$ cat src/rtl/io_controller_pkg.sv
// Shared constants for the io_controller: I/O address map, STATUS bit layout, TX FSM states.
package io_controller_pkg;

    localparam int unsigned IO_ADDR_W  = 16;
    localparam int unsigned BYTE_W     = 8;
    localparam int unsigned LED_W      = 16;
    localparam int unsigned LEDSET_N_W = 9;
    localparam int unsigned ST_W       = 5;

    localparam logic [IO_ADDR_W-1:0] IO_UART_DATA   = 16'h0000;
    localparam logic [IO_ADDR_W-1:0] IO_UART_STATUS = 16'h0002;
    localparam logic [IO_ADDR_W-1:0] IO_LED         = 16'h0004;
    localparam logic [IO_ADDR_W-1:0] IO_LEDSET      = 16'h0006;

    localparam int unsigned ST_TX_FULL     = 0;
    localparam int unsigned ST_RX_NONEMPTY = 1;
    localparam int unsigned ST_TX_IDLE     = 2;
    localparam int unsigned ST_RX_OVERFLOW = 3;
    localparam int unsigned ST_TX_DROP     = 4;

    typedef enum logic [1:0] {
        TX_IDLE      = 2'd0,
        TX_WAIT_BUSY = 2'd1,
        TX_WAIT_DONE = 2'd2
    } tx_state_e;

endpackage

$ cat src/rtl/io_controller_if.sv
// Core I/O port plus UART/LED side signals of the io_controller.
interface io_controller_if #(
    parameter int unsigned WIDTH  = 32,
    parameter int unsigned ADDR_W = 16
);
    logic              io_write_enable;
    logic              io_read_enable;
    logic [ADDR_W-1:0] memory_address;
    logic [WIDTH-1:0]  data_out;
    logic [WIDTH-1:0]  io_data_in;
    logic              uart_wr;
    logic [7:0]        uart_tx_data;
    logic              uart_busy;
    logic              uart_rd;
    logic              uart_valid;
    logic [7:0]        uart_rx_data;
    logic [15:0]       leds;

    // Environment side: core and UART
    modport master (
        output io_write_enable, io_read_enable, memory_address, data_out,
        output uart_busy, uart_valid, uart_rx_data,
        input  io_data_in, uart_wr, uart_tx_data, uart_rd, leds
    );

    // Controller side
    modport slave (
        input  io_write_enable, io_read_enable, memory_address, data_out,
        input  uart_busy, uart_valid, uart_rx_data,
        output io_data_in, uart_wr, uart_tx_data, uart_rd, leds
    );
endinterface

$ cat src/rtl/io_sync_fifo.sv
// Synchronous FIFO, power-of-two depth; push at full and pop at empty are ignored.
module io_sync_fifo #(
    parameter int unsigned DEPTH  = 8,
    parameter int unsigned DATA_W = 8
) (
    input  logic                     clk,
    input  logic                     rst_n,
    input  logic                     push_i,
    input  logic                     pop_i,
    input  logic [DATA_W-1:0]        data_i,
    output logic [DATA_W-1:0]        head_o,
    output logic                     full_o,
    output logic                     empty_o,
    output logic [$clog2(DEPTH):0]   count_o
);
    localparam int unsigned PTR_W = $clog2(DEPTH);
    localparam int unsigned CNT_W = PTR_W + 1;

    logic [DATA_W-1:0] mem_q [DEPTH];
    logic [PTR_W-1:0]  wr_ptr_q, wr_ptr_d, rd_ptr_q, rd_ptr_d;
    logic [CNT_W-1:0]  count_q, count_d;
    logic              wr_en, rd_en;

    assign full_o  = (count_q == CNT_W'(DEPTH));
    assign empty_o = (count_q == '0);
    assign count_o = count_q;
    assign head_o  = mem_q[rd_ptr_q];

    // Pointer and occupancy update; pointers wrap naturally at power-of-two depth
    always_comb begin
        wr_en    = push_i & ~full_o;
        rd_en    = pop_i & ~empty_o;
        wr_ptr_d = wr_ptr_q;
        rd_ptr_d = rd_ptr_q;
        count_d  = count_q;
        if (wr_en) wr_ptr_d = wr_ptr_q + PTR_W'(1);
        if (rd_en) rd_ptr_d = rd_ptr_q + PTR_W'(1);
        if (wr_en && !rd_en) count_d = count_q + CNT_W'(1);
        if (rd_en && !wr_en) count_d = count_q - CNT_W'(1);
    end

    // Storage and pointer registers
    always_ff @(posedge clk or negedge rst_n) begin
        if (!rst_n) begin
            wr_ptr_q <= '0;
            rd_ptr_q <= '0;
            count_q  <= '0;
            for (int i = 0; i < int'(DEPTH); i++) mem_q[i] <= '0;
        end else begin
            wr_ptr_q <= wr_ptr_d;
            rd_ptr_q <= rd_ptr_d;
            count_q  <= count_d;
            if (wr_en) mem_q[wr_ptr_q] <= data_i;
        end
    end
endmodule

$ cat src/rtl/io_controller.sv
// Memory-mapped I/O controller: UART TX/RX buffering and LED register for the j2 core.
module io_controller
    import io_controller_pkg::*;
#(
    parameter int unsigned WIDTH    = 32,
    parameter int unsigned ADDR_W   = 16,
    parameter int unsigned TX_DEPTH = 8,
    parameter int unsigned RX_DEPTH = 8
) (
    input  logic           clock,
    input  logic           active_low_reset,
    io_controller_if.slave bus
);
    localparam int unsigned TX_CNT_W = $clog2(TX_DEPTH) + 1;
    localparam int unsigned RX_CNT_W = $clog2(RX_DEPTH) + 1;

    logic                  wr_c, rd_c;
    logic                  sel_data_c, sel_status_c, sel_led_c, sel_ledset_c;
    logic                  tx_push_c, tx_pop_c, rx_push_c, rx_pop_c;
    logic [BYTE_W-1:0]     tx_head, rx_head;
    logic                  tx_full, tx_empty, rx_full, rx_empty;
    logic [TX_CNT_W-1:0]   tx_count;
    logic [RX_CNT_W-1:0]   rx_count;
    logic [ST_W-1:0]       status_c;
    logic [LEDSET_N_W-1:0] ledset_n_c;
    logic [WIDTH-1:0]      rdata_c;
    logic                  unused_data;

    tx_state_e         state_q, state_d;
    logic              wait_q, wait_d;
    logic              uart_wr_q, uart_wr_d;
    logic [BYTE_W-1:0] tx_data_q, tx_data_d;
    logic              uart_rd_q, uart_rd_d;
    logic [LED_W-1:0]  leds_q, leds_d;
    logic              tx_drop_q, tx_drop_d;
    logic              rx_ovf_q, rx_ovf_d;

    // Address decode; a write wins over a simultaneous read
    assign wr_c         = bus.io_write_enable;
    assign rd_c         = bus.io_read_enable & ~bus.io_write_enable;
    assign sel_data_c   = (bus.memory_address == ADDR_W'(IO_UART_DATA));
    assign sel_status_c = (bus.memory_address == ADDR_W'(IO_UART_STATUS));
    assign sel_led_c    = (bus.memory_address == ADDR_W'(IO_LED));
    assign sel_ledset_c = (bus.memory_address == ADDR_W'(IO_LEDSET));
    assign ledset_n_c   = bus.data_out[LEDSET_N_W-1:0];
    assign unused_data  = ^bus.data_out[WIDTH-1:LED_W];

    assign tx_push_c = wr_c & sel_data_c;
    assign rx_pop_c  = rd_c & sel_data_c;
    assign rx_push_c = bus.uart_valid & ~uart_rd_q;

    io_sync_fifo #(.DEPTH(TX_DEPTH), .DATA_W(BYTE_W)) u_tx_fifo (
        .clk     (clock),
        .rst_n   (active_low_reset),
        .push_i  (tx_push_c),
        .pop_i   (tx_pop_c),
        .data_i  (bus.data_out[BYTE_W-1:0]),
        .head_o  (tx_head),
        .full_o  (tx_full),
        .empty_o (tx_empty),
        .count_o (tx_count)
    );

    io_sync_fifo #(.DEPTH(RX_DEPTH), .DATA_W(BYTE_W)) u_rx_fifo (
        .clk     (clock),
        .rst_n   (active_low_reset),
        .push_i  (rx_push_c),
        .pop_i   (rx_pop_c),
        .data_i  (bus.uart_rx_data),
        .head_o  (rx_head),
        .full_o  (rx_full),
        .empty_o (rx_empty),
        .count_o (rx_count)
    );

    // TX scheduler next state, RX drain pulse, LED and sticky flag updates
    always_comb begin
        state_d   = state_q;
        wait_d    = wait_q;
        uart_wr_d = 1'b0;
        tx_data_d = tx_data_q;
        tx_pop_c  = 1'b0;
        uart_rd_d = rx_push_c;
        leds_d    = leds_q;
        tx_drop_d = tx_drop_q;
        rx_ovf_d  = rx_ovf_q;

        unique case (state_q)
            TX_IDLE: begin
                if (!tx_empty && !bus.uart_busy) begin
                    uart_wr_d = 1'b1;
                    tx_data_d = tx_head;
                    tx_pop_c  = 1'b1;
                    wait_d    = 1'b0;
                    state_d   = TX_WAIT_BUSY;
                end
            end
            TX_WAIT_BUSY: begin
                if (bus.uart_busy)   state_d = TX_WAIT_DONE;
                else if (wait_q)     state_d = TX_IDLE;
                else                 wait_d  = 1'b1;
            end
            TX_WAIT_DONE: begin
                if (!bus.uart_busy)  state_d = TX_IDLE;
            end
            default: state_d = TX_IDLE;
        endcase

        if (wr_c && sel_led_c) begin
            leds_d = bus.data_out[LED_W-1:0];
        end else if (wr_c && sel_ledset_c) begin
            if (ledset_n_c == '0)
                leds_d = '0;
            else if (ledset_n_c <= LEDSET_N_W'(LED_W))
                leds_d[4'(ledset_n_c - LEDSET_N_W'(1))] = 1'b1;
        end

        // Clear by write, but a new drop/overflow in the same cycle wins
        if (wr_c && sel_status_c && bus.data_out[ST_TX_DROP])     tx_drop_d = 1'b0;
        if (wr_c && sel_status_c && bus.data_out[ST_RX_OVERFLOW]) rx_ovf_d  = 1'b0;
        if (tx_push_c && tx_full) tx_drop_d = 1'b1;
        if (rx_push_c && rx_full) rx_ovf_d  = 1'b1;
    end

    // Controller state registers
    always_ff @(posedge clock or negedge active_low_reset) begin
        if (!active_low_reset) begin
            state_q   <= TX_IDLE;
            wait_q    <= 1'b0;
            uart_wr_q <= 1'b0;
            tx_data_q <= '0;
            uart_rd_q <= 1'b0;
            leds_q    <= '0;
            tx_drop_q <= 1'b0;
            rx_ovf_q  <= 1'b0;
        end else begin
            state_q   <= state_d;
            wait_q    <= wait_d;
            uart_wr_q <= uart_wr_d;
            tx_data_q <= tx_data_d;
            uart_rd_q <= uart_rd_d;
            leds_q    <= leds_d;
            tx_drop_q <= tx_drop_d;
            rx_ovf_q  <= rx_ovf_d;
        end
    end

    // Combinational read mux; forced to zero while reset is held
    always_comb begin
        status_c                 = '0;
        status_c[ST_TX_FULL]     = tx_full;
        status_c[ST_RX_NONEMPTY] = ~rx_empty;
        status_c[ST_TX_IDLE]     = (tx_count == '0) & (state_q == TX_IDLE) & ~bus.uart_busy;
        status_c[ST_RX_OVERFLOW] = rx_ovf_q;
        status_c[ST_TX_DROP]     = tx_drop_q;

        rdata_c = '0;
        if (sel_data_c && (rx_count != '0)) rdata_c = WIDTH'(rx_head);
        else if (sel_status_c)              rdata_c = WIDTH'(status_c);
        else if (sel_led_c)                 rdata_c = WIDTH'(leds_q);
    end

    assign bus.io_data_in   = active_low_reset ? rdata_c : '0;
    assign bus.uart_wr      = uart_wr_q;
    assign bus.uart_tx_data = tx_data_q;
    assign bus.uart_rd      = uart_rd_q;
    assign bus.leds         = leds_q;
endmodule

$ cat src/flat_wrapper.sv
// flat-port wrapper written by rule: the top's interface ports become plain ports
module io_controller_flat import io_controller_pkg::*;
#(
    parameter int unsigned WIDTH    = 32,
    parameter int unsigned ADDR_W   = 16,
    parameter int unsigned TX_DEPTH = 8,
    parameter int unsigned RX_DEPTH = 8
)
  (clock, active_low_reset, bus_io_write_enable, bus_io_read_enable, bus_memory_address, bus_data_out, bus_uart_busy, bus_uart_valid, bus_uart_rx_data, bus_io_data_in, bus_uart_wr, bus_uart_tx_data, bus_uart_rd, bus_leds);
  io_controller_if #(.WIDTH(WIDTH), .ADDR_W(ADDR_W)) bus_i ();
  input  logic clock;
  input  logic active_low_reset;
  input wire logic [$bits(bus_i.io_write_enable)-1:0] bus_io_write_enable;
  input wire logic [$bits(bus_i.io_read_enable)-1:0] bus_io_read_enable;
  input wire logic [$bits(bus_i.memory_address)-1:0] bus_memory_address;
  input wire logic [$bits(bus_i.data_out)-1:0] bus_data_out;
  input wire logic [$bits(bus_i.uart_busy)-1:0] bus_uart_busy;
  input wire logic [$bits(bus_i.uart_valid)-1:0] bus_uart_valid;
  input wire logic [$bits(bus_i.uart_rx_data)-1:0] bus_uart_rx_data;
  output wire logic [$bits(bus_i.io_data_in)-1:0] bus_io_data_in;
  output wire logic [$bits(bus_i.uart_wr)-1:0] bus_uart_wr;
  output wire logic [$bits(bus_i.uart_tx_data)-1:0] bus_uart_tx_data;
  output wire logic [$bits(bus_i.uart_rd)-1:0] bus_uart_rd;
  output wire logic [$bits(bus_i.leds)-1:0] bus_leds;
  assign bus_i.io_write_enable = bus_io_write_enable;
  assign bus_i.io_read_enable = bus_io_read_enable;
  assign bus_i.memory_address = bus_memory_address;
  assign bus_i.data_out = bus_data_out;
  assign bus_i.uart_busy = bus_uart_busy;
  assign bus_i.uart_valid = bus_uart_valid;
  assign bus_i.uart_rx_data = bus_uart_rx_data;
  assign bus_io_data_in = bus_i.io_data_in;
  assign bus_uart_wr = bus_i.uart_wr;
  assign bus_uart_tx_data = bus_i.uart_tx_data;
  assign bus_uart_rd = bus_i.uart_rd;
  assign bus_leds = bus_i.leds;
  io_controller #(.WIDTH(WIDTH), .ADDR_W(ADDR_W), .TX_DEPTH(TX_DEPTH), .RX_DEPTH(RX_DEPTH)) u_core (.clock(clock), .active_low_reset(active_low_reset), .bus(bus_i));
endmodule
$ cat config.mk
export PLATFORM = asap7
export DESIGN_NAME = io_controller_flat
export DESIGN_NICKNAME = d
export VERILOG_FILES = /design/src/rtl/io_controller_pkg.sv /design/src/rtl/io_controller_if.sv /design/src/rtl/io_sync_fifo.sv /design/src/rtl/io_controller.sv /design/src/flat_wrapper.sv
export SDC_FILE = /design/constraint.sdc
export NUM_CORES = 1
export LEC_CHECK = 0
export BUFFER_PORTS_ARGS = -buffer_cell BUFx2_ASAP7_75t_R
export CAP_MARGIN = 20
export CORE_MARGIN = 1.5
export CORE_UTILIZATION = 57
export CORNER = BC
export DETAILED_ROUTE_END_ITERATION = 8
export GPL_ROUTABILITY_DRIVEN = 0
export PLACE_DENSITY = 0.9
export SYNTH_ARGS = -nofsm -noshare
export SYNTH_HDL_FRONTEND = slang
export SYNTH_SLANG_ARGS = --single-unit
$ cat constraint.sdc
# times in ps, capacitances in fF
create_clock -name clock -period 300 [get_ports clock]
set_input_delay 0 -clock clock [delete_from_list [all_inputs] [get_ports clock]]
set_output_delay 0 -clock clock [all_outputs]
set_load 5 [all_outputs]
# Word-level counts from Yosys, hierarchy flattened
# Index checks and enable logic that the tools add are counted.
# word_totals
regBits,179
latchBits,0
ram_bits,0
mem_bits_ro,0
input_bits,62
output_inout_bits,58
wordCells,160
n_memories,0
# op_classes
add_sub_neg,9
mul,0
n_div,0
magnitude_cmp,9
n_eq_ne,11
shifts,0
muxes,40
n_bitwise,22
n_reduce_logical,39
# ops
op,count
64-bit bitwise mux,2
32-bit two-way mux,3
16-bit two-way mux,5
8-bit binary-select mux with 3-bit select,2
8-bit demux with 3-bit select,2
8-bit two-way mux,6
"16-bit by 3-bit == test with 1-bit output, second input constant",2
"16-bit by 2-bit == test with 1-bit output, second input constant",1
"4-bit >= comparator, second input constant",4
1-bit logical AND,16
16-bit zero test,1
4-bit two-way mux,4
3-bit NOT with 4-bit output,4
16-bit bitwise OR,1
"3-bit by 1-bit adder with 3-bit output, second input constant",4
2-bit nonzero test,6
"4-bit by 1-bit subtractor with 4-bit output, second input constant",3
1-bit bitwise AND,10
"9-bit by 5-bit less-or-equal comparator with 1-bit output, second input constant",1
9-bit zero test,1
1-bit two-way mux,9
"4-bit by 1-bit adder with 4-bit output, second input constant",2
"4-bit == test, second input constant",2
4-bit zero test,2
other kinds (19),37

# Logic depth before layout (Yosys ltp)
# Gate-level depths: netlist (run 1).
# logic_depth
ltp_word,10
mapped_depth,12
depth_no_buf,9

# Hierarchy
# Synthesis (run 1) repeated with hierarchy kept, for this count alone.
# hier_totals
cells_unflattened,1095
hier_area_um2,152.711
# modules_own_cells
mod,n_inst,cells_per_inst,area_each_um2,seq_area_each_um2
io_sync_fifo at u_core.u_tx_fifo,1,418,61.221,28.052
io_sync_fifo at u_core.u_rx_fifo,1,425,60.259,28.052
io_controller,1,252,31.230,11.751

# Worst setup path after synthesis (run 1)
# Ideal clock, no wire load.
# synth_timing
kind,register to register
startpoint,"reg u_core.u_tx_fifo.count_q[2], in the netlist u_core.u_tx_fifo.count_o[2]"
endpoint,"reg u_core.u_tx_fifo.count_q[2], in the netlist u_core.u_tx_fifo.count_o[2]"
setup_ps,5.9
t_arrival_ps,268.0
t_required_ps,294.1
slack_ps,26.1
stages_incl_launch_ff,13
n_path_buf,3
period_less_slack_ps,273.9
cell_sequence,DFFASRHQNx1 -> BUFx3 -> AND4x1 -> OR4x1 -> BUFx4f -> INVx1 -> BUFx3 -> AND2x2 -> FAx1 -> INVx1 -> OR3x1 -> AO21x1 -> OA211x2
# synth_via
elab_chain_len,9
elab_cells_between_ends,19
cone_classes,2 x add/sub; 1 x eq/ne; 4 x mux; 4 x bitwise; 8 x reduce/logical
# synth_lines
element,line,text
start: declaration,io_sync_fifo.sv:21,"logic [CNT_W-1:0] count_q, count_d;"
start signal: assignment,io_sync_fifo.sv:52,count_q <= count_d;
4-bit zero test (*),io_sync_fifo.sv:25,assign empty_o = (count_q == '0);
1-bit zero test (*),io_controller.sv:90,if (!tx_empty && !bus.uart_busy) begin
1-bit logical AND (*),io_controller.sv:90,
1-bit two-way mux (*),io_controller.sv:90,
1-bit two-way mux (*),io_controller.sv:88,unique case (state_q)
via u_core.tx_pop_c,io_controller.sv:19,"logic tx_push_c, tx_pop_c, rx_push_c, rx_pop_c;"
1-bit bitwise AND (*),io_sync_fifo.sv:32,rd_en = pop_i & ~empty_o;
1-bit zero test,io_sync_fifo.sv:38,if (wr_en && !rd_en) count_d = count_q + CNT_W'(1);
1-bit logical AND,io_sync_fifo.sv:38,
2-bit nonzero test (no line),--,
# Mark *: on every way through the listed nets, which the timed path passes. The rest lies on a longest branch. The select of a mux whose other input is x is not followed.
# A chain may end at the register's enable or synchronous reset.

# Worst setup path after layout (run 1)
# layout_timing
startpoint,reg u_core.u_rx_fifo.rd_ptr_q[0]
endpoint,out bus_io_data_in[3]
# layout_via
elab_chain_len,6
# layout_lines
element,line,text
start: declaration,io_sync_fifo.sv:20,"logic [PTR_W-1:0] wr_ptr_q, wr_ptr_d, rd_ptr_q, rd_ptr_d;"
start signal: assignment,io_sync_fifo.sv:51,rd_ptr_q <= rd_ptr_d;
3-bit NOT with 4-bit output (not written as such),io_sync_fifo.sv:27,assign head_o = mem_q[rd_ptr_q];
8-bit binary-select mux with 3-bit select,io_sync_fifo.sv:27,
8-bit two-way mux (not written as such) (2 in a row),io_sync_fifo.sv:27,
32-bit two-way mux,io_controller.sv:158,if (sel_data_c && (rx_count != '0)) rdata_c = WIDTH'(rx_head);
32-bit two-way mux,io_controller.sv:163,assign bus.io_data_in = active_low_reset ? rdata_c : '0;
end: declaration,flat_wrapper.sv:20,output wire logic [$bits(bus_i.io_data_in)-1:0] bus_io_data_in;
# Every way passes these cells. The select of a mux whose other input is x is not followed.

==> results.cfg, run 1 <==
[global_route]
grt_max_degree = 92
grt_usage = 0.108
grt_overflow = 0
grt_pass1_wl_mm = 5.15
grt_pass1_vias = 10000

[pwr]
p_int_uw = 2180
netSwitchingPower_uw = 1230
cellPowerDensity_mw_per_mm2 = 19700
swShare = 0.361
seqPwrFrac = 0.396
p_comb_frac = 0.382
clkPwrFrac = 0.222
ir_worst_vdd_mv = 7.48
p_leak_uw = 0.0925

[route]
ant_nets = 0
wl_m4_um = 570
drcViolationCount = 0
wl_per_cell_um = 2.14
vias = 11200
drt_wl_total_mm = 3.28
firstDrtPassIters = 4
wl_m3_mm = 1.62
drtIter0Drc = 307
wl_m2_um = 982
viasPerCell = 7.32

[logic_synthesis]
synthArstFlopShare = 1.00
synth_seq_cells = 179
syn_area_per_cell_um2 = 0.139
synth_warnings = 1
synth_cells = 1043
ys_top_cells_by_area = DFFASRHQNx1 47%, NAND2x1 8.6%, OA21x2 5.6%
synth_common_cells = 179 x DFFASRHQNx1, 143 x NAND2x1, 128 x INVx1
yosysTopAreaCellShare = 0.468
ys_seq_area_frac = 0.468
yosys.cell_count.top_type = DFFASRHQNx1
yosysTopAreaCell = DFFASRHQNx1
syn_area_um2 = 145
ys.flop_type = DFFASRHQNx1
synth_cell_type_count = 37

[timing]
fmax_mhz = 3630
slew_headroom = 0.330
finalClockSkew_ps = 4.52
worst_pin_slew_ps = 214
finalHoldViolCount = 0
layout_min_cycle_time_ps = 275
rsz0062_at_grt = no
setup_violations = 0
maxSlewViolCount = 0
setup_tns_ps = 0
min_period_over_period = 0.918

[critical_path]
path_class = register to primary output
crit_path_max_fanout = 37
end_kind = primary output
cp-start-kind = register
worstPathRequired_ps = 300
worstPathArrival_ps = 275

[placed_design]
port_buffers = 87
dpl.hpwl_mm = 2.03
place_area_um2 = 157

[finish]
multiInputGateArea_um2 = 63.8
drive_gt1_frac = 0.329
fin_area_um2 = 174
seq_area_um2 = 67.9
diodes = 0
layout.nets = 1468
fillers = 1061
area.growth.synth_to_final_pct = 19.8

[clock_network]
cts-root-buf = BUFx4
cts_inserted_buffers = 17
cts_tree = done
clk_pin_slew_ps = 17
cts_buffer_depth = 2
clk_latency_ps = 64
htreeDepth = 4
postCtsSetupBuffers = 0
cts_resized = 0
cts_num_sinks = 179

[floorplan]
rows = 58
chipWidth_um = 18.9
die_h_um = 18.9
io_pins = 120
start_util = 0.581
core-area_um2 = 249
die_area_um2 = 359

[job]
max_cap_viol_count = 0

[min_path]
hp-class = input pin to register

[outcome]
outcome = finished clean
[state kept, by name, indices dropped and copies added, names as in the netlist, 3 cells and up]
signal,flops
u_core.u_rx_fifo.mem_q,64
u_core.u_tx_fifo.mem_q,64
u_core.bus.leds,16
u_core.bus.uart_tx_data,8
u_core.u_rx_fifo.count_o,4
u_core.u_tx_fifo.count_o,4
u_core.u_rx_fifo.rd_ptr_q,3
u_core.u_rx_fifo.wr_ptr_q,3
u_core.u_tx_fifo.rd_ptr_q,3
u_core.u_tx_fifo.wr_ptr_q,3
[final cells by class]
cell class	count	area share
Clock inverter	14	0.0176
Multi-Input combinational cell	642	0.367
Tap cell	116	0.0195
Tie cell	195	0.0491
Sequential cell	179	0.391
Inverter	128	0.0322
Timing Repair Buffer	241	0.104
Clock buffer	18	0.0198
[kinds of logic after synthesis]
group | Yosys count | synth area share
simple gates | 355 | 0.223
flops | 179 | 0.468
xor+xnor | 16 | 0.0178
other cells | 2 | 0.000604
buf+inv | 220 | 0.0912
compound gates | 269 | 0.196
fa+ha+maj | 2 | 0.00282
[stage by stage]
step | std cells | setup WS, ps | power [µW] | util | hold WS [ps]
3_5_place_dp | 1366 | 34.6 | 2590 | 0.630 | 15.6
5_1_grt | 1533 | 13.2 | 3510 | 0.696 | 1.70
6_report | 1533 | 24.7 | 3420 | 0.696 | 2.28
2_1_floorplan | 1236 | 26.1 | 2450 | - | -16.9
4_1_cts | 1533 | 24.9 | 3400 | 0.696 | 1.22
3_3_place_gp | 1366 | 39.8 | 2570 | 0.630 | 15.3
[power groups by stage]
stage	clock, µW	combinational, µW	sequential [µW]
2_1_floorplan	0	1120	1330
3_3_place_gp	0	1210	1360
3_5_place_dp	0	1230	1360
4_1_cts	760	1290	1350
5_1_grt	786	1360	1360
6_report	759	1300	1350
[metal layers]
layer  GRT usage  vias to the layer above  share of wire
M3         0.222                     1110           0.50
M6             0                        0              0
M1             -                     3992              -
M7             0                        -              0
M2         0.252                     6010           0.30
M4        0.0341                      112           0.17
M5        0.0230                        0          0.030
[timing repair]
item	4_1_cts	5_1_grt
hold buffers	135	0
endpoints found under the hold margin	211	0
endpoints found under the setup margin	0	0
[worst max-delay path, cell delays in order (launching register included)]
cell and delay (ps):
DFFASRHQNx1 44, BUFx3 44, NAND2x1 10, OA211x2 29, OA21x2 17, AO21x1 16
AO221x1 24, BUFx2 21
[final timing paths]
path / startpoint / slack [ps] / depth (start not counted) / endpoint
max in group asynchronous: active_low_reset / 208 / 5 / u_core.u_rx_fifo.mem_q[11]
max reg2reg: u_core.u_rx_fifo.count_o[0] / 37 / 9 / u_core.u_rx_fifo.count_o[2]
max: u_core.u_rx_fifo.rd_ptr_q[0] / 25 / 7 / bus_io_data_in[3]
min: bus_data_out[7] / 2 / 5 / u_core.u_tx_fifo.mem_q[31]
min in group asynchronous: active_low_reset / 6 / 5 / u_core.u_rx_fifo.mem_q[44]
min reg2reg: u_core.tx_drop_q / 46 / 2 / u_core.tx_drop_q
[placed cells by master (no fill, tap or decap), drive strengths merged, types with 9 or more instances in the layout]
| cell | Yosys | final |
|---|---|---|
| AND2 | 19 | 19 |
| AND3 | 28 | 28 |
| AND4 | 9 | 9 |
| AO21 | 81 | 81 |
| AO22 | 16 | 16 |
| BUF | 92 | 259 |
| DFFASRHQN | 179 | 179 |
| INV | 128 | 135 |
| NAND2 | 143 | 143 |
| NOR2 | 66 | 66 |
| OA21 | 80 | 80 |
| OA211 | 66 | 66 |
| OAI21 | 11 | 11 |
| OR3 | 47 | 47 |
| OR4 | 18 | 18 |
| OR5 | 13 | 13 |
| TIEHI | 1 | 179 |
| TIELO | 1 | 16 |
| XNOR2 | 12 | 12 |
Note: power is estimated with default switching activity, not from simulation.
==> run 2, diff against run 1 <==
- ABC_AREA: default -> 1
- CELL_PAD_IN_SITES_DETAIL_PLACEMENT: default -> 1
- CELL_PAD_IN_SITES_GLOBAL_PLACEMENT: default -> 1
- CORE_UTILIZATION: 57 -> 48
- PLACE_DENSITY: 0.9 -> 0.93
==> run 2 against run 1 <==
Routed wire length increased by 30%. Clock skew rose by 0.56 ps. Count of clock-buffer cells in the layout grew 4. Die area grew 19%. Combinational power is essentially flat. Power grew 3.6%. Critical path depth rose by 2. Register-to-register slack better by 3 ps. Setup slack worse by 9.6 ps. Highest routed layer unchanged.
==> results.cfg, run 2 <==
[route]
routed.top_layer = M5
wl_m2_mm = 1.23
wl_per_cell_um = 2.72
drtIter0Drc = 225
wl_m3_mm = 2.45
ant_nets = 0
firstDrtPassIters = 4
drt_wl_total_mm = 4.25
vias = 11700
viasPerCell = 7.51
wl_m4_um = 404
drcViolationCount = 0

[critical_path]
worstPathRequired_ps = 300
end_kind = primary output
r2r_setup_slack_ps = 40
reg2reg_depth = 8
cpMaxStageDelayCell = DFFASRHQNx1
r2r_end = u_core.u_tx_fifo.mem_q[17]
r2r-start = u_core.u_tx_fifo.count_o[1]
crit_path_max_fanout = 18
worstPathArrival_ps = 285
critPathMaxStageDelay_ps = 56
path_cells = BUFx6f -> BUFx3 -> INVx2 -> AO21x1 -> AND3x1 -> OAI22x1 -> AOI21x1 -> INVx1 -> BUFx2
path_class = register to primary output
cp-start-kind = register

[logic_synthesis]
synth_cells = 1063
synth_warnings = 1
syn_area_um2 = 150
syn_area_per_cell_um2 = 0.141
ys_top_cells_by_area = DFFASRHQNx1 45%, AO21x1 12%, OAI21x1 10%
yosysTopAreaCellShare = 0.451
synth_common_cells = 214 x AO21x1, 179 x DFFASRHQNx1, 129 x OAI21x1
synthArstFlopShare = 1.00
ys.flop_type = DFFASRHQNx1
synth_cell_type_count = 36
synth_seq_cells = 179
yosys.cell_count.top_type = AO21x1
yosysTopAreaCell = DFFASRHQNx1
ys_seq_area_frac = 0.451

[floorplan]
rows = 65
start_util = 0.485
io_pins = 120
die_h_um = 20.7
chipWidth_um = 20.7
core-area_um2 = 310
die_area_um2 = 428

[pwr]
netSwitchingPower_uw = 1300
clkPwrFrac = 0.227
seqPwrFrac = 0.399
ir_worst_vdd_mv = 7.19
p_comb_frac = 0.374
cellPowerDensity_mw_per_mm2 = 19900
swShare = 0.367
p_leak_uw = 0.0986
p_int_uw = 2240

[timing]
min_period_over_period = 0.950
maxSlewViolCount = 0
finalClockSkew_ps = 5.09
fmax_mhz = 3510
slew_headroom = 0.285
setup_tns_ps = 0
finalWorstSetupSlack_ps = 15.1
finalHoldViolCount = 0
rsz0062_at_grt = no
worst_pin_slew_ps = 229
setup_violations = 0
layout_min_cycle_time_ps = 285
hold_ws_ps = 0.704

[global_route]
grt_pass1_wl_mm = 6.32
grt_max_degree = 107
grt_overflow = 0
grt_pass1_vias = 11100
grt_usage = 0.117

[min_path]
hp-class = input pin to register
hold_path_end = u_core.bus.uart_rd
holdCritStartpoint = bus_uart_valid
whs_path_depth = 6

[clock_network]
cts_num_sinks = 179
clk_latency_ps = 67
htreeDepth = 4
clk_pin_slew_ps = 14
cts_inserted_buffers = 17
cts-root-buf = BUFx4
cts_buffer_depth = 2
cts_tree = done

[finish]
fin_area_um2 = 178
layout_commonest_cell = AO21x1
drive_gt1_frac = 0.280
final_cell_mix = 214 x AO21x1, 204 x BUFx2, 179 x DFFASRHQNx1, 179 x TIEHIx1, 129 x OAI21x1
diodes = 0
layout.nets = 1482
area.growth.synth_to_final_pct = 18.5

[placed_design]
place_ws_ps = 47.4
port_buffers = 87
dpl.hpwl_mm = 2.42
place_area_um2 = 164

[outcome]
outcome = finished clean

[job]
max_cap_viol_count = 0
-- run 2: cell count changes after synthesis, moves of 14 or more --
| cell | previous run | this run |
|---|---|---|
| AND2x2 | 19 | 43 |
| AO21x1 | 81 | 214 |
| BUFx2 | 70 | 56 |
| INVx1 | 128 | 82 |
| NAND2x1 | 143 | 79 |
| NOR2x1 | 66 | 82 |
| OA211x2 | 66 | 0 |
| OA21x2 | 80 | 34 |
| OAI21x1 | 11 | 129 |
| OR3x1 | 45 | 3 |
| OR4x1 | 17 | 0 |
-- run 2: worst max path at each step --
stage / start / to / cells after the start
detailed placement: u_core.u_rx_fifo.count_o[0] / u_core.u_rx_fifo.count_o[2] / 10
floorplan: u_core.u_tx_fifo.count_o[1] / u_core.u_tx_fifo.count_o[2] / 10
global placement: u_core.u_rx_fifo.count_o[0] / u_core.u_rx_fifo.count_o[2] / 10
global route: u_core.u_rx_fifo.rd_ptr_q[0] / bus_io_data_in[3] / 9
finish: u_core.u_rx_fifo.rd_ptr_q[0] / bus_io_data_in[3] / 9
CTS: u_core.u_rx_fifo.rd_ptr_q[0] / bus_io_data_in[3] / 9
-- run 2: stage by stage --
stage               utilization  total power [µW]  cells
floorplan                     -              2460   1256
global placement          0.528              2600   1408
detailed placement        0.528              2630   1408
CTS                       0.574              3470   1558
global route              0.575              3610   1560
finish                    0.575              3540   1560
-- run 2: cells by family (layout without fill, tap and decap cells) --
group / after synthesis / count (layout) / synth area share
adder cells (fa/ha/maj): 2 / 2 / 0.00272
buffers and inverters: 169 / 343 / 0.0713
XOR/XNOR: 17 / 17 / 0.0181
AO/OA/AOI/OAI: 408 / 408 / 0.276
other: 2 / 195 / 0.000582
AND/OR/NAND/NOR: 286 / 286 / 0.180
flip-flops: 179 / 179 / 0.451
-- run 2: layer usage --
layer  global-route usage  vias to the layer above
M1                      -                     4024
M4                 0.0222                      158
M3                  0.277                      979
M6                      0                        0
M7                      0                        -
M5                 0.0336                        0
M2                  0.228                     6560
-- run 2: critical path: cells and delay by family, from the launching register on --
| kind | cells | cell delay (ps) |
|---|---|---|
| compound gates | 3 | 42 |
| simple gates | 1 | 22 |
| buf+inv | 5 | 92 |
| flops | 1 | 56 |
-- run 2: repair_timing --
action	4_1_cts	5_1_grt
hold endpoints to repair	308	23
gates resized for setup	3	0
setup endpoints to repair	8	0
hold buffers	116	1
setup buffers	3	0
-- run 2: power groups by stage --
stage	Clock, µW	Combinational (µW)	Sequential, µW
after floorplan	0	1080	1380
after global placement	0	1200	1410
after detailed placement	0	1220	1420
after CTS	788	1280	1400
after global routing	825	1370	1420
final	803	1320	1410
-- run 2: layout make-up --
class                   count  area, µm²
clock buffers              22       4.37
fillers                  2172        132
well taps                 130       3.79
flip-flops and latches    179       67.9
multi-input cells         713       71.7
clock inverters             9      0.816
repair buffers            226       17.2
tie cells                 195       8.53
inverters                  86       3.86
==> run 3, diff against run 2 <==
- SETUP_SLACK_MARGIN: default -> 20.0
==> run 3 against run 2 <==
Fmax increased by 3.9%. Sequential power hardly changed. Clock power hardly changed. Register-to-register slack hardly changed. Routed wire length grew 0.38%. Setup slack better by 11 ps. Clock skew down 0.18 ps. Die area did not move. Sequential share of layout area decreased by 0.12 points. Cell count up 0.38%. Global-route usage stayed put. Critical path type unchanged. Critical endpoint unchanged. Largest cell class unchanged. Highest routed layer unchanged.
==> results.cfg, run 3 (same netlist as run 2, synthesis figures left out) <==
[finish]
area.growth.synth_to_final_pct = 18.9
layout_commonest_cell = AO21x1
fillers = 2172
final_cell_mix = 214 x AO21x1, 204 x BUFx2, 179 x DFFASRHQNx1, 179 x TIEHIx1, 129 x OAI21x1
diodes = 0
drive_gt1_frac = 0.283
fin_util = 0.577
fin_area_um2 = 179
layout.nets = 1488

[timing]
setup_violations = 0
layout_min_cycle_time_ps = 274
min_period_over_period = 0.914
slew_headroom = 0.195
rsz0062_at_grt = no
worst_pin_slew_ps = 258
finalClockSkew_ps = 4.91
setup_tns_ps = 0
finalHoldViolCount = 0
maxSlewViolCount = 0
fmax_mhz = 3650

[floorplan]
io_pins = 120
core-area_um2 = 310
rows = 65
start_util = 0.485
die_h_um = 20.7
chipWidth_um = 20.7
die_area_um2 = 428

[pwr]
p_leak_uw = 0.0996
p_total_uw = 3540
cellPowerDensity_mw_per_mm2 = 19800
ir_worst_vdd_mv = 7.10

[critical_path]
path_class = register to primary output
end_kind = primary output
cpMaxStageDelayCell = DFFASRHQNx1
worstPathArrival_ps = 274
crit_path_max_fanout = 10
cp-startpoint = u_core.u_rx_fifo.rd_ptr_q[2]
critPathMaxStageDelay_ps = 69
r2r-start = u_core.u_rx_fifo.count_o[0]
crit_top_cell = INVx1
worstPathRequired_ps = 300
path_cells = INVx1 -> OA21x2 -> AND3x1 -> OAI22x1 -> AOI21x1 -> INVx1 -> BUFx2
cp-start-kind = register

[job]
max_cap_viol_count = 0

[clock_network]
clk_pin_slew_ps = 13
cts_inserted_buffers = 17
htreeDepth = 4
clk_latency_ps = 66
cts_tree = done
cts_num_sinks = 179
cts_buffer_depth = 2
cts-root-buf = BUFx4

[global_route]
grt_overflow = 0
grt_pass1_vias = 11100
grt_max_degree = 107
grt_pass1_wl_mm = 6.32
grt_usage = 0.117

[placed_design]
port_buffers = 87
place_area_um2 = 164
dpl.hpwl_mm = 2.42

[route]
vias = 11800
drcViolationCount = 0
drt_wl_total_mm = 4.26
ant_nets = 0
wl_per_cell_um = 2.72
drtIter0Drc = 236
firstDrtPassIters = 4
viasPerCell = 7.55

[outcome]
outcome = finished clean

[min_path]
hp-class = input pin to register
holdCritStartpoint = bus_uart_valid
## run 3: per-stage QoR
stage | instances | hold WS [ps] | worst slack, ps
4_1_cts | 1558 | 0.270 | 27.4
3_3_place_gp | 1408 | 8.28 | 53.1
2_1_floorplan | 1256 | -16.9 | 57.6
3_5_place_dp | 1408 | 8.61 | 47.4
5_1_grt | 1566 | 0.116 | 21.0
6_report | 1566 | 1.49 | 25.8
## run 3: power breakdown
part / switching, µW / internal, µW / total (µW)
clock network: 375 / 428 / 802
registers: 227 / 1190 / 1410
logic: 697 / 626 / 1320
total: 1300 / 2240 / 3540
## run 3: cell type report
cell class | instances | area (µm²) | share of cell area
Multi-Input combinational cell | 713 | 71.7 | 0.401
Sequential cell | 179 | 67.9 | 0.380
Timing Repair Buffer | 232 | 17.7 | 0.0990
Tie cell | 195 | 8.53 | 0.0477
Clock buffer | 22 | 4.37 | 0.0245
Inverter | 86 | 3.92 | 0.0219
Tap cell | 130 | 3.79 | 0.0212
Clock inverter | 9 | 0.816 | 0.00457
## run 3: timing repair
action / in CTS / in global routing
setup endpoints to repair: 8 / 4
pin swaps: 0 / 1
gates resized for setup: 3 / 4
cloned: 0 / 0
setup buffers: 3 / 6
hold buffers: 116 / 1
hold endpoints to repair: 308 / 23
## run 3: path summary, 6_finish.rpt
path	slack, ps	cells past startpoint	to
worst max-delay path	26	7	bus_io_data_in[3]
min in group asynchronous	5	6	u_core.bus.leds[14]
worst max register to register	40	10	u_core.u_rx_fifo.count_o[2]
worst min register to register	38	1	u_core.u_rx_fifo.mem_q[28]
max in group asynchronous	185	8	u_core.u_tx_fifo.mem_q[49]
worst min-delay path	1	6	u_core.bus.uart_rd
## run 3: worst max-delay path, delay by kind of cell (launching register included)
family          cells  cell delay (ps)
compound gates      3               47
simple gates        1               22
buf+inv             3               67
flops               1               69
## run 3: metal layers
metal	GRT usage	vias up	share of wire	wire (µm)
M1	-	4036	-	-
M4	0.0222	152	0.091	389
M5	0.0336	0	0.040	171
M7	0	-	0	0
M3	0.277	961	0.58	2450
M2	0.228	6668	0.29	1250
M6	0	0	0	0
